===== config.mk =====
export PLATFORM = ihp-sg13g2
export DESIGN_NAME = node_feeder
export DESIGN_NICKNAME = d
export VERILOG_FILES = /design/src/rtl/node_pkg.sv /design/src/rtl/node_mul.sv /design/src/rtl/node_feeder.sv
export SDC_FILE = /design/constraint.sdc
export NUM_CORES = 1
export LEC_CHECK = 0
export BUFFER_PORTS_ARGS = -buffer_cell sg13g2_buf_1
export CAP_MARGIN = 40
export CORE_ASPECT_RATIO = 1.4
export CORE_MARGIN = 25
export CORE_UTILIZATION = 56
export CTS_BUF_LIST = sg13g2_buf_8
export CTS_CLUSTER_DIAMETER = 120
export DETAILED_ROUTE_END_ITERATION = 10
export PLACE_DENSITY = 0.85
export SLEW_MARGIN = 15
export SYNTH_ARGS = -nofsm -noshare
export SYNTH_HDL_FRONTEND = slang
export SYNTH_SLANG_ARGS = --single-unit

===== constraint.sdc =====
create_clock -name clk -period 3.4 [get_ports clk]
set_clock_uncertainty 0.05 [all_clocks]
set_input_delay 0.68 -clock clk [delete_from_list [all_inputs] [get_ports clk]]
set_output_delay 0.68 -clock clk [all_outputs]
set_load 0.05 [all_outputs]

===== src/rtl/node_pkg.sv =====
// Shared definitions for the neuron feeder: widths, FSM encoding, bias
// sign-extension helper.
// Build option: NODE_FEEDER_BIAS_BEAT_EN (used by node_feeder).
package node_pkg;

   localparam int N_MAX = 1024;
   localparam int AW    = $clog2(N_MAX);
   localparam int XW    = 12;
   localparam int WW    = 8;
   localparam int PW    = XW + WW;

   typedef enum logic [1:0] {
      ST_IDLE  = 2'd0,
      ST_ISSUE = 2'd1,
      ST_DRAIN = 2'd2
   } state_t;

   // Widen a signed weight-sized value to activation width.
   function automatic logic [XW-1:0] sext_bias(input logic [WW-1:0] b);
      return {{(XW-WW){b[WW-1]}}, b};
   endfunction

endpackage


===== src/rtl/node_mul.sv =====
// Registered signed XW x WW multiplier with a valid flag carried alongside.
// The product register only loads on valid, so it holds between beats.
module node_mul
   import node_pkg::*;
(
   input  logic          clk,
   input  logic          rst,
   input  logic          in_valid,
   input  logic [XW-1:0] a,
   input  logic [WW-1:0] b,
   output logic [PW-1:0] p,
   output logic          out_valid
);

   // Full-width signed product, no truncation.
   always_ff @(posedge clk) begin
      if (!rst) begin
         p         <= '0;
         out_valid <= 1'b0;
      end else begin
         out_valid <= in_valid;
         if (in_valid) begin
            p <= $signed(a) * $signed(b);
         end
      end
   end

endmodule


===== src/rtl/node_feeder.sv =====
// Neuron feeder: walks N input/weight address pairs, reads both synchronous
// memories and streams framed signed products to the accumulator.
// Build option: NODE_FEEDER_BIAS_BEAT_EN adds a leading sign-extended bias beat.
//
// Stream handshake: prod_valid qualifies prod, prod_first and prod_last;
// there is no ready, every beat is consumed in the cycle it is presented,
// and beats of one pass are contiguous.
//
// The FSM register `state` (state_t) is the observable state for checkers.
module node_feeder
   import node_pkg::*;
(
   input  logic          clk,
   input  logic          rst,
   input  logic          start,
   input  logic [AW:0]   num_in,
   input  logic [AW-1:0] x_base,
   input  logic [AW-1:0] w_base,
   output logic [AW-1:0] x_addr,
   output logic [AW-1:0] w_addr,
   output logic          mem_re,
   input  logic [XW-1:0] x_rdata,
   input  logic [WW-1:0] w_rdata,
   input  logic [WW-1:0] bias,
   output logic [PW-1:0] prod,
   output logic          prod_valid,
   output logic          prod_first,
   output logic          prod_last,
   output logic          busy,
   output logic          done
);

   state_t        state;
   logic [AW:0]   n_q;
   logic [AW:0]   idx;
   logic          rd_valid;
   logic          rd_last;
   logic          mul_valid;
   logic [XW-1:0] mul_a;
   logic [WW-1:0] mul_b;
   logic          first_in;

`ifdef NODE_FEEDER_BIAS_BEAT_EN
   logic [WW-1:0] bias_q;
   logic          bias_beat;
`else
   logic          rd_first;
   logic          unused_bias;
   assign unused_bias = ^bias;
`endif

   // Pass sequencing: accept start, issue N reads, wait for the last beat.
   always_ff @(posedge clk) begin
      if (!rst) begin
         state  <= ST_IDLE;
         n_q    <= '0;
         idx    <= '0;
         x_addr <= '0;
         w_addr <= '0;
         mem_re <= 1'b0;
         busy   <= 1'b0;
         done   <= 1'b0;
`ifdef NODE_FEEDER_BIAS_BEAT_EN
         bias_q    <= '0;
         bias_beat <= 1'b0;
`endif
      end else begin
         done <= 1'b0;
`ifdef NODE_FEEDER_BIAS_BEAT_EN
         bias_beat <= 1'b0;
`endif
         case (state)
            ST_IDLE: begin
               if (start) begin
                  if (num_in == '0) begin
                     // Empty pass: acknowledge immediately, no beats.
                     done <= 1'b1;
                  end else begin
                     n_q    <= num_in;
                     idx    <= '0;
                     x_addr <= x_base;
                     w_addr <= w_base;
                     mem_re <= 1'b1;
                     busy   <= 1'b1;
                     state  <= ST_ISSUE;
`ifdef NODE_FEEDER_BIAS_BEAT_EN
                     bias_q    <= bias;
                     bias_beat <= 1'b1;
`endif
                  end
               end
            end
            ST_ISSUE: begin
               if (idx == n_q - 1'b1) begin
                  mem_re <= 1'b0;
                  state  <= ST_DRAIN;
               end else begin
                  idx    <= idx + 1'b1;
                  x_addr <= x_addr + 1'b1;
                  w_addr <= w_addr + 1'b1;
               end
            end
            ST_DRAIN: begin
               if (prod_valid && prod_last) begin
                  busy  <= 1'b0;
                  done  <= 1'b1;
                  state <= ST_IDLE;
               end
            end
            default: state <= ST_IDLE;
         endcase
      end
   end

   // Read stage: tag each returning memory word with its position in the pass.
   always_ff @(posedge clk) begin
      if (!rst) begin
         rd_valid <= 1'b0;
         rd_last  <= 1'b0;
`ifndef NODE_FEEDER_BIAS_BEAT_EN
         rd_first <= 1'b0;
`endif
      end else begin
         rd_valid <= mem_re;
         rd_last  <= mem_re && (idx == n_q - 1'b1);
`ifndef NODE_FEEDER_BIAS_BEAT_EN
         rd_first <= mem_re && (idx == '0);
`endif
      end
   end

`ifdef NODE_FEEDER_BIAS_BEAT_EN
   // The bias beat reuses the multiplier as bias * 1, one cycle ahead of
   // the first memory word, so the stream stays gap-free.
   assign mul_valid = rd_valid | bias_beat;
   assign mul_a     = bias_beat ? sext_bias(bias_q) : x_rdata;
   assign mul_b     = bias_beat ? WW'(1) : w_rdata;
   assign first_in  = bias_beat;
`else
   assign mul_valid = rd_valid;
   assign mul_a     = x_rdata;
   assign mul_b     = w_rdata;
   assign first_in  = rd_first;
`endif

   node_mul u_mul (
      .clk       (clk),
      .rst       (rst),
      .in_valid  (mul_valid),
      .a         (mul_a),
      .b         (mul_b),
      .p         (prod),
      .out_valid (prod_valid)
   );

   // Framing flags registered in step with the product register.
   always_ff @(posedge clk) begin
      if (!rst) begin
         prod_first <= 1'b0;
         prod_last  <= 1'b0;
      end else begin
         prod_first <= first_in;
         prod_last  <= rd_last;
      end
   end

endmodule


==> summary.md, run 1 <==
| Metric | Value |
|---|---|
| Status | complete, but fails checks |
| Failing checks | max-fanout violations |
| Crit path from | w_rdata[3] |
| Syn Inst Count | 1244 |
| Final-report hold violation count | 0 |
| Placed Area | 0.01661 mm^2 |
| Worst setup margin | 0.2542 ns |
| Post-Route WL | 29.47 mm |
| Die H | 245.1 um |
| Initial core utilization | 0.5692 |
| Most common cell after layout, fill and taps aside | buf_1 |
| Static leakage | 676.0 nW |
| Overall power | 3.497 mW |
| Max transition margin | 0.8843 |
| Clock power share | 0.172 |
| Setup crit end | u_mul.p[18] |
| Worst-Margin Slew | 0.2901 ns |
| RR Startpoint | n_q[1] |
| I/O Buffers | 99 |
| Max FO, Critical Path | 8 |
| Setup violations, final | 0 |
| Final worst path period share | 0.9252 |
| Via Count | 8573 |
| Cell area power density | 205.1 mW/mm^2 |
| Total clock sinks | 73 |
| Syn-to-layout area delta | 12.00% |
| Critical path launch point type | primary input |
| Inst Count DP | 1467 |
| Per-cell routed wire length | 19.77 um |
| Gr ovfl total | 0 |
| R2R Path End | x_addr[4] |
| Data required, critical path | 3.45 ns |
| Drc violations | 0 |
| Hold Buf Count CTS | 0 |
| Comb power frac | 0.461 |
| Global-route wire length before repair | 49.00 mm |
| Final ANT Viol Nets | 0 |
| CP Capture Type | flip-flop |
| I/O Pins | 108 |
| Final Instance Area | 0.01705 mm^2 |
| Max-Cap Viols | 0 |
| CTS tree | done |
| Clock Latency Late Sink | 0.23 ns |
| Critical Path AT | 3.20 ns |
| Core region area | 0.02674 mm^2 |
| Register area share after synthesis | 0.2350 |
| Htree depth | 4 |
| Die Area | 0.04640 mm^2 |
| Total track usage | 0.08516 |
| Detail Placement HPWL | 24.77 mm |
| Initial antenna violation count | 0 |
| Placer Congestion | 0.5830 |
| R2R Setup Slk | 0.59 ns |
| Router iterations before antenna repair | 5 |
| Largest net degree at the start of global routing | 17 |
| Worst R2R Path Depth | 17 |
| Final nets | 1548 |
| Number of global-route vias before repair | 8306 |
| Max-fanout violation count | 1 |
| Synthesis-stage register bit count | 73 |
| RSZ-0062 raised after global routing | no |
| Post-cts repair resize count | 0 |
| Share of layout cells above drive strength 1 | 0.03152 |
| Starting DRT DRC Count | 578 |
| Avg Cell Area, Syn | 12.24 um^2 |
| Internal power | 2.309 mW |
| FMAX | 0.3179 GHz |
| ANT cells | 0 |
| Min-Delay Path Class | flip-flop to flip-flop |
| Vias per cell | 5.750 |
| CTS root buf | buf_8 |
| Slew Viols, Final | 0 |
| # Taps | 0 |
| Switching Power | 1.187 mW |
| Cell Rows | 51 |
| Critical path type | primary input to flip-flop |
| Most frequent cells in the layout | buf_1 (229), nand2_1 (167), o21ai_1 (126) |
| Switching part of the total | 0.3396 |
| Util after Layout | 0.6376 |
| CTS clk-pin slew, worst paths | 0.03 ns |
| Unique masters post-synth | 33 |
| CTS buffer count | 17 |
| Minimum clock period | 3.146 ns |
| Synth warn | 1 |
| Synthesized cell area | 0.01522 mm^2 |
| Fillers | 1496 |
| Sequential Power Share | 0.367 |
| Die X-Extent | 189.3 um |
| Clock buffer depth | 2 |
| Peak VDD IR | 9.049 mV |
| Post-Layout Cell Count | 1491 |
| Place WS | -0.006833 ns |
| Postcts setup bufs | 0 |
[synthesized netlist by cell type]
cell        n  area [um^2]
nand2_1   167         1212
a22oi_1    58        629.2
inv_1      47        255.8
a21o_1     25        317.5
mux2_1     17        308.4
and2_1     60        544.3
buf_2      17        154.2
nand2b_1   41        372.0
buf_1      58        420.9
buf_4       9        130.6
and3_1      7        88.91
nor4_1      9        97.98
nand3_1    30        272.2
a21oi_1    82        743.9
xnor2_1   120         1742
nor2_1     99        718.5
a221oi_1   17        246.8
or3_1       2        25.40
nor3_1     34        308.4
nand4_1    15        163.3
nor3_2      1        16.33
o21ai_1   126         1143
and4_1      2        29.03
nand3b_1    9        114.3
nand2_2     6        65.32
tiehi       1        7.258
dfrbpq_1   73         3576
a21oi_2     2        29.03
or4_1       2        29.03
xor2_1     48        696.7
or2_1      22        199.6
nor2b_1    23        208.7
buf_8      15        353.8
[layout make-up]
cell class / instances / area [um^2] / area share
inverter: 47 / 255.8 / 0.01500
sequential: 73 / 3576 / 0.2097
tie: 73 / 529.8 / 0.03107
clock inverter: 7 / 38.10 / 0.002235
multi-input combinational: 1024 / 10320 / 0.6055
clock buffer: 17 / 401.0 / 0.02352
timing repair buffer: 250 / 1925 / 0.1129
[how the worst min path moves through the flow]
stage	start	end	cells past startpoint
final	first_in	prod_first	1
after floorplan	first_in	prod_first	1
after CTS	first_in	prod_first	1
after detailed placement	first_in	prod_first	1
after global placement	rd_last	prod_last	1
after global routing	first_in	prod_first	1
[metrics by stage]
| stage | hold WS, ns | setup TNS (ns) |
|---|---|---|
| 6_report | 0.2128 | 0 |
| 5_1_grt | 0.2269 | 0 |
| 4_1_cts | 0.2124 | 0 |
| 3_5_place_dp | 0.2025 | -0.01026 |
| 3_3_place_gp | 0.2006 | 0 |
| 2_1_floorplan | 0.1990 | 0 |
[flip-flops by register name, summed over array words and instances (netlist names)]
| register | count |
|---|---|
| busy | 1 |
| done | 1 |
| first_in | 1 |
| idx | 11 |
| mem_re | 1 |
| mul_valid | 1 |
| n_q | 11 |
| prod_first | 1 |
| prod_last | 1 |
| rd_last | 1 |
| state | 2 |
| u_mul.out_valid | 1 |
| u_mul.p | 20 |
| w_addr | 10 |
| x_addr | 10 |
[layer usage]
layer,routed length [um],global-route usage
Metal4,1046,0.002168
Metal5,0,0
Metal2,16670,0.2287
Metal3,11760,0.1215
[worst max-delay path, stage by stage]
cell	delay [ns]
buf_1	0.17
buf_2	0.17
buf_2	0.14
nand2_1	0.12
xnor2_1	0.13
xnor2_1	0.14
xnor2_1	0.13
xnor2_1	0.15
inv_1	0.08
buf_1	0.09
nor3_1	0.10
a221oi_1	0.07
xor2_1	0.13
a21oi_1	0.15
a21oi_1	0.20
a221oi_1	0.27
or3_1	0.16
a21oi_2	0.06
nor3_2	0.07
[power by group through the flow]
stage	Sequential [mW]	Clock, mW	Combinational [mW]
6_report	1.28	0.602	1.61
5_1_grt	1.29	0.652	1.79
4_1_cts	1.28	0.615	1.61
3_5_place_dp	1.29	0	1.60
3_3_place_gp	1.29	0	1.56
2_1_floorplan	1.37	0	1.21
[cells by family (layout without fill, tap and decap cells)]
family                 Yosys count  in the layout  share of synthesized area
buffers and inverters          146            321                    0.08642
AND/OR/NAND/NOR                529            529                     0.2934
flip-flops                      73             73                     0.2350
XOR/XNOR                       168            168                     0.1602
other                            1             73                  0.0004768
AO/OA/AOI/OAI                  310            310                     0.2043
multiplexers                    17             17                    0.02027
Note: power is estimated with default switching activity, not from simulation.
==> inputs of run 2 (changes only) <==
CTS_CLUSTER_SIZE = 8   (was unset)
PLACE_DENSITY = 0.87   (was 0.85)
SYNTH_HIERARCHICAL = 1   (was unset)
clock period = 2.75 ns   (was 3.4 ns; I/O delays follow)
==> summary.md, run 2 <==
| Metric | Value |
|---|---|
| Peak VDD IR | 6.318 mV |
| Final-report hold violation count | 0 |
| Cell area power density | 240.6 mW/mm^2 |
| Overall power | 5.219 mW |
| Unique masters post-synth | 43 |
| Cell Rows | 52 |
| CTS buffer count | 17 |
| Place WS | -0.8778 ns |
| Total clock sinks | 73 |
| Via Count | 12950 |
| Avg Cell Area, Syn | 12.30 um^2 |
| Die X-Extent | 193.7 um |
| Gr ovfl total | 0 |
| CP peak stage delay | 0.23 ns |
| Final nets | 2014 |
| Die Area | 0.04865 mm^2 |
| RR Startpoint | n_q[0] |
| Total track usage | 0.1235 |
| Vias per cell | 6.619 |
| Most frequent cells in the layout | buf_1 (536), nand2_1 (183), o21ai_1 (143) |
| Per-cell routed wire length | 26.06 um |
| Die H | 251.2 um |
| Max FO, Critical Path | 6 |
| Synth warn | 4 |
| Global-route wire length before repair | 71.44 mm |
| Post-Route WL | 51.00 mm |
| Detail Placement HPWL | 31.84 mm |
| Initial core utilization | 0.5758 |
| Slowest library cell on the worst path | nor3_2 |
| I/O Buffers | 99 |
| Max-fanout violation count | 1 |
| CTS root buf | buf_8 |
| Status | complete, but fails checks |
| RSZ-0062 raised after global routing | yes |
| Static leakage | 573.3 nW |
| Critical path launch point type | primary input |
| Post-Layout Cell Count | 1957 |
| Metal3 WL | 17.24 mm |
| Fillers | 1166 |
| Largest net degree at the start of global routing | 17 |
| Most frequent cell after synthesis | nand2_1 |
| CTS clk-pin slew, worst paths | 0.03 ns |
| Clock buffer depth | 2 |
| Inst Count DP | 1826 |
| Wire length on Metal2 | 23.15 mm |
| Data required, critical path | 2.78 ns |
| Starting DRT DRC Count | 1733 |
| Syn Inst Count | 1316 |
| Critical Path AT | 3.69 ns |
| Slew Viols, Final | 0 |
| CP Capture Type | flip-flop |
| Post-synth top area cell | dfrbpq_1 |
| Register area share after synthesis | 0.2209 |
| # Taps | 0 |
| Post-synth top area share | 0.2209 |
| Largest register FFs | 20 |
| Minimum clock period | 3.655 ns |
| Sum Neg Setup Slack | -6.647 ns |
| Hold Crit Start | first_in |
| Post-synth top cells | nand2_1 (201), o21ai_1 (143), xnor2_1 (122) |
| Critical-path cell list | buf_16, buf_1, nand2_1, buf_1, xnor2_1, buf_1, a21oi_2, buf_2, o21ai_1, a21oi_1, nor3_2, nor2_1, a22oi_1, nand3b_1, a22oi_1, nand3_1, o21ai_1, buf_1, a22oi_1, or2_1, nand3b_1, buf_1, nor3_2, o21ai_1 |
| Clock Latency Late Sink | 0.23 ns |
| Placer Congestion | 0.5321 |
| Worst-Margin Slew | 0.3644 ns |
| Htree depth | 4 |
| CP most frequent cell | buf_1 |
| Failing checks | max-fanout violations, negative setup slack |
| Syn-to-layout area delta | 33.98% |
| Router iterations before antenna repair | 6 |
| Worst setup margin | -0.9049 ns |
| Max transition margin | 0.8547 |
| Critical path type | primary input to flip-flop |
| Drc violations | 0 |
| Crit path from | x_rdata[4] |
| Min-Delay Path Class | flip-flop to flip-flop |
| Share of layout cells above drive strength 1 | 0.09760 |
| Final ANT Viol Nets | 0 |
| Main synth FF type | dfrbpq_1 |
| FMAX | 0.2736 GHz |
| I/O Pins | 108 |
| Setup violations, final | 11 |
| Core region area | 0.02812 mm^2 |
| Top Registers | u_mul/p x20, idx x11, n_q x11 |
| Number of global-route vias before repair | 11130 |
| ANT cells | 0 |
| Largest Register | u_mul/p |
| Most common cell after layout, fill and taps aside | buf_1 |
| Final worst path period share | 1.329 |
| Top cells by area, synth | dfrbpq_1 (22%), xnor2_1 (11%), nand2_1 (9.0%), o21ai_1 (8.0%), a21oi_1 (5.4%) |
| Synthesized cell area | 0.01619 mm^2 |
| Metal4 routed WL | 10.40 mm |
| Synthesis-stage register bit count | 73 |
| Initial antenna violation count | 0 |
| Max-Cap Viols | 0 |
| CTS tree | done |
## run 2: cell count changes in the layout (fill, tap and decap cells not counted), sizes merged, moves of 14 or more
cell and change:
a22oi -19, nor2 +16, a21oi +17, nand2 +38
buf +383, o21ai +17, and2 -24, nand4 +14
## run 2: area by class of cell
| cell class | instances | area [um^2] | share of cell area |
|---|---|---|---|
| Tie cell | 73 | 529.8 | 0.02443 |
| Clock inverter | 7 | 38.10 | 0.001757 |
| Inverter | 49 | 266.7 | 0.01230 |
| Timing Repair Buffer | 633 | 5599 | 0.2582 |
| Sequential cell | 73 | 3576 | 0.1649 |
| Multi-Input combinational cell | 1105 | 11280 | 0.5200 |
| Clock buffer | 17 | 401.0 | 0.01849 |
## run 2: logic make-up (layout without fill, tap and decap cells)
family                    Yosys count  in the layout  share of synthesized area
buffers and inverters             136            706                    0.09349
other                               2             73                  0.0008967
muxes                              10             10                    0.01132
DFF                                73             73                     0.2209
and+or+nand+nor                   601            601                     0.3218
xor gates and xnor gates          162            162                     0.1453
AOI/OAI and AO/OA                 332            332                     0.2063
## run 2: worst paths after layout
kind | to | slack, ns | cells after the start
worst max-delay path | u_mul/p[19] | -0.90 | 24
worst min-delay path | prod_first | 0.21 | 1
worst max register to register | w_addr[0] | 0.71 | 9
worst min register to register | prod_first | 0.21 | 1
## run 2: worst max-delay path: cells and delay by family
| kind | cells | cell delay [ns] |
|---|---|---|
| AOI/OAI and AO/OA | 8 | 1.10 |
| buffers and inverters | 7 | 0.82 |
| and+or+nand+nor | 8 | 1.03 |
| xor gates and xnor gates | 1 | 0.19 |
## run 2: timing repair
item,in CTS,in global routing
pin swaps,88,91
setup endpoints to repair,10,14
resized for setup,87,64
setup buffers,110,52
hold buffers,0,0
cloned,0,0
## run 2: report_power, final
group	internal (mW)	switching, mW
Clock	0.457	0.285
Combinational	1.23	1.66
Sequential	1.54	0.0471
Total	3.23	1.99
## run 2: per-layer routing
metal | vias to the layer above | track usage | part of all wire
Metal4 | 48 | 0.02078 | 0.20
Metal2 | 5690 | 0.3480 | 0.45
Metal1 | 5780 | - | -
Metal3 | 1436 | 0.1493 | 0.34
Metal5 | - | 0 | 0.0043
## run 2: through the flow
| step | hold slack, ns | utilization | instance area (um^2) |
|---|---|---|---|
| floorplan | 0.1990 | - | 16850 |
| global placement | 0.2062 | 0.6916 | 19440 |
| detailed placement | 0.2049 | 0.6916 | 19440 |
| CTS | 0.2134 | 0.7563 | 21260 |
| global route | 0.2271 | 0.7714 | 21690 |
| finish | 0.2142 | 0.7714 | 21690 |
==> inputs of run 3 (changes only) <==
CORE_UTILIZATION = 50   (was 56)
PLACE_DENSITY = 0.77   (was 0.87)
==> summary.md, run 3 (synthesized netlist as in run 2, its figures left out) <==
| Metric | Value |
|---|---|
| Status | complete, but fails checks |
| Failing checks | max-fanout violations, negative setup slack |
| Worst-Margin Slew | 0.3477 ns |
| Max-fanout violation count | 1 |
| Post-Layout Cell Count | 1914 |
| Initial core utilization | 0.5150 |
| Metal3 WL | 14.65 mm |
| Setup violations, final | 10 |
| Switching part of the total | 0.3522 |
| Largest Register | u_mul/p |
| Clock power share | 0.157 |
| Inst Count DP | 1840 |
| Router iterations before antenna repair | 4 |
| Min-Delay Path Class | flip-flop to flip-flop |
| Metal4 routed WL | 2.318 mm |
| WHS | 0.2188 ns |
| Htree depth | 4 |
| Max FO, Critical Path | 4 |
| Die X-Extent | 202.1 um |
| Data required, critical path | 2.80 ns |
| Drc violations | 0 |
| CP Capture Type | flip-flop |
| Hold depth | 1 |
| CP bufs+invs | 10 |
| Global-route wire length before repair | 62.60 mm |
| Core region area | 0.03143 mm^2 |
| RR Startpoint | n_q[3] |
| Hold Crit Start | first_in |
| Max transition margin | 0.8613 |
| Static leakage | 769.5 nW |
| CTS tree | done |
| Fillers | 1718 |
| Starting DRT DRC Count | 806 |
| Share of layout cells above drive strength 1 | 0.07262 |
| Die H | 262.9 um |
| Critical path launch point type | primary input |
| Per-cell routed wire length | 19.89 um |
| Worst Hold Endpoint | prod_first |
| Gr ovfl total | 0 |
| Total track usage | 0.09560 |
| FMAX | 0.2953 GHz |
| R2R Path End | idx[5] |
| Delay-heaviest family, CP | compound AO/OA/AOI/OAI gates |
| Sequential Power Share | 0.332 |
| Critical path type | primary input to flip-flop |
| Detail Placement HPWL | 30.91 mm |
| Switching Power | 1.685 mW |
| Max-Cap Viols | 0 |
| Largest net degree at the start of global routing | 17 |
| Clock buffer depth | 2 |
| Number of global-route vias before repair | 10300 |
| Final ANT Viol Nets | 0 |
| I/O Pins | 108 |
| Via Count | 11040 |
| Clock Latency Late Sink | 0.23 ns |
| Slew Viols, Final | 0 |
| Worst R2R Path Depth | 8 |
| Total clock sinks | 73 |
| Largest register FFs | 20 |
| Top Registers | u_mul/p x20, idx x11, n_q x11 |
| CTS buffer count | 17 |
| CTS root buf | buf_8 |
| Slowest library cell on the worst path | xor2_1 |
| Placer Congestion | 0.5481 |
| Worst setup margin | -0.6358 ns |
| CTS clk-pin slew, worst paths | 0.03 ns |
| CP peak stage delay | 0.19 ns |
| Cell area power density | 229.9 mW/mm^2 |
| Most common cell after layout, fill and taps aside | buf_1 |
| Final worst path period share | 1.231 |
| Critical Path AT | 3.43 ns |
| Post-Route WL | 38.08 mm |
| Initial antenna violation count | 0 |
| Final nets | 1971 |
| Comb power frac | 0.510 |
| Peak VDD IR | 8.205 mV |
| # Taps | 0 |
| ANT cells | 0 |
| Cell Rows | 55 |
| Most frequent cells in the layout | buf_1 (518), nand2_1 (196), o21ai_1 (143) |
| Internal power | 3.098 mW |
| RSZ-0062 raised after global routing | yes |
| Final-report hold violation count | 0 |
| R2R Setup Slk | 0.78 ns |
| Syn-to-layout area delta | 28.55% |
| I/O Buffers | 99 |
| Vias per cell | 5.770 |
| Minimum clock period | 3.386 ns |
| Die Area | 0.05312 mm^2 |
| Wire length on Metal2 | 21.09 mm |
[run 3: changes by cell type in the layout (fill, tap and decap cells not counted), sizes merged]
cell	delta
buf	-43
[run 3: stage by stage]
| stage | setup TNS, ns | area [um^2] | power, mW | utilization | worst slack (ns) |
|---|---|---|---|---|---|
| 2_1_floorplan | -1.729 | 16850 | 3.192 | - | -0.4425 |
| 3_3_place_gp | -5.220 | 19550 | 3.791 | 0.6218 | -0.7556 |
| 6_report | -3.991 | 20810 | 4.783 | 0.6620 | -0.6358 |
| 5_1_grt | -5.986 | 20810 | 5.103 | 0.6620 | -0.8501 |
| 4_1_cts | -3.062 | 20890 | 4.768 | 0.6644 | -0.4633 |
| 3_5_place_dp | -6.442 | 19550 | 3.853 | 0.6218 | -0.8821 |
[run 3: layer usage]
| metal | track usage | part of all wire |
|---|---|---|
| Metal2 | 0.2682 | 0.55 |
| Metal3 | 0.1274 | 0.38 |
| Metal4 | 0.003547 | 0.061 |
| Metal5 | 0 | 0.00050 |
[run 3: worst max path at each step]
stage                     slack (ns)  startpoint     endpoint  cells after the start
after floorplan                -0.44  w_rdata[2]  u_mul/p[18]                     20
after global placement         -0.76  w_rdata[3]  u_mul/p[17]                     22
after detailed placement       -0.88  w_rdata[3]  u_mul/p[19]                     21
after CTS                      -0.46  w_rdata[2]  u_mul/p[18]                     25
after global routing           -0.85  w_rdata[2]  u_mul/p[18]                     25
final                          -0.64  w_rdata[2]  u_mul/p[19]                     26
[run 3: repair_timing]
action	CTS	global route
endpoints found under the setup margin	10	12
setup buffers	71	13
hold buffers	0	0
gates resized for setup	53	12
pin swaps	56	38
[run 3: power by group through the flow]
stage	registers, mW	logic (mW)	clock network, mW
after CTS	1.59	2.41	0.765
final	1.59	2.44	0.753
after global routing	1.60	2.70	0.805
after floorplan	1.70	1.49	0
after detailed placement	1.60	2.25	0
after global placement	1.60	2.19	0
[run 3: layout make-up]
cell class	instances	area, um^2	share of cell area
multi-input cells	1105	11160	0.5361
repair buffers	590	4841	0.2326
flip-flops and latches	73	3576	0.1719
tie cells	73	529.8	0.02546
clock buffers	17	401.0	0.01927
inverters	49	266.7	0.01282
clock inverters	7	38.10	0.001831
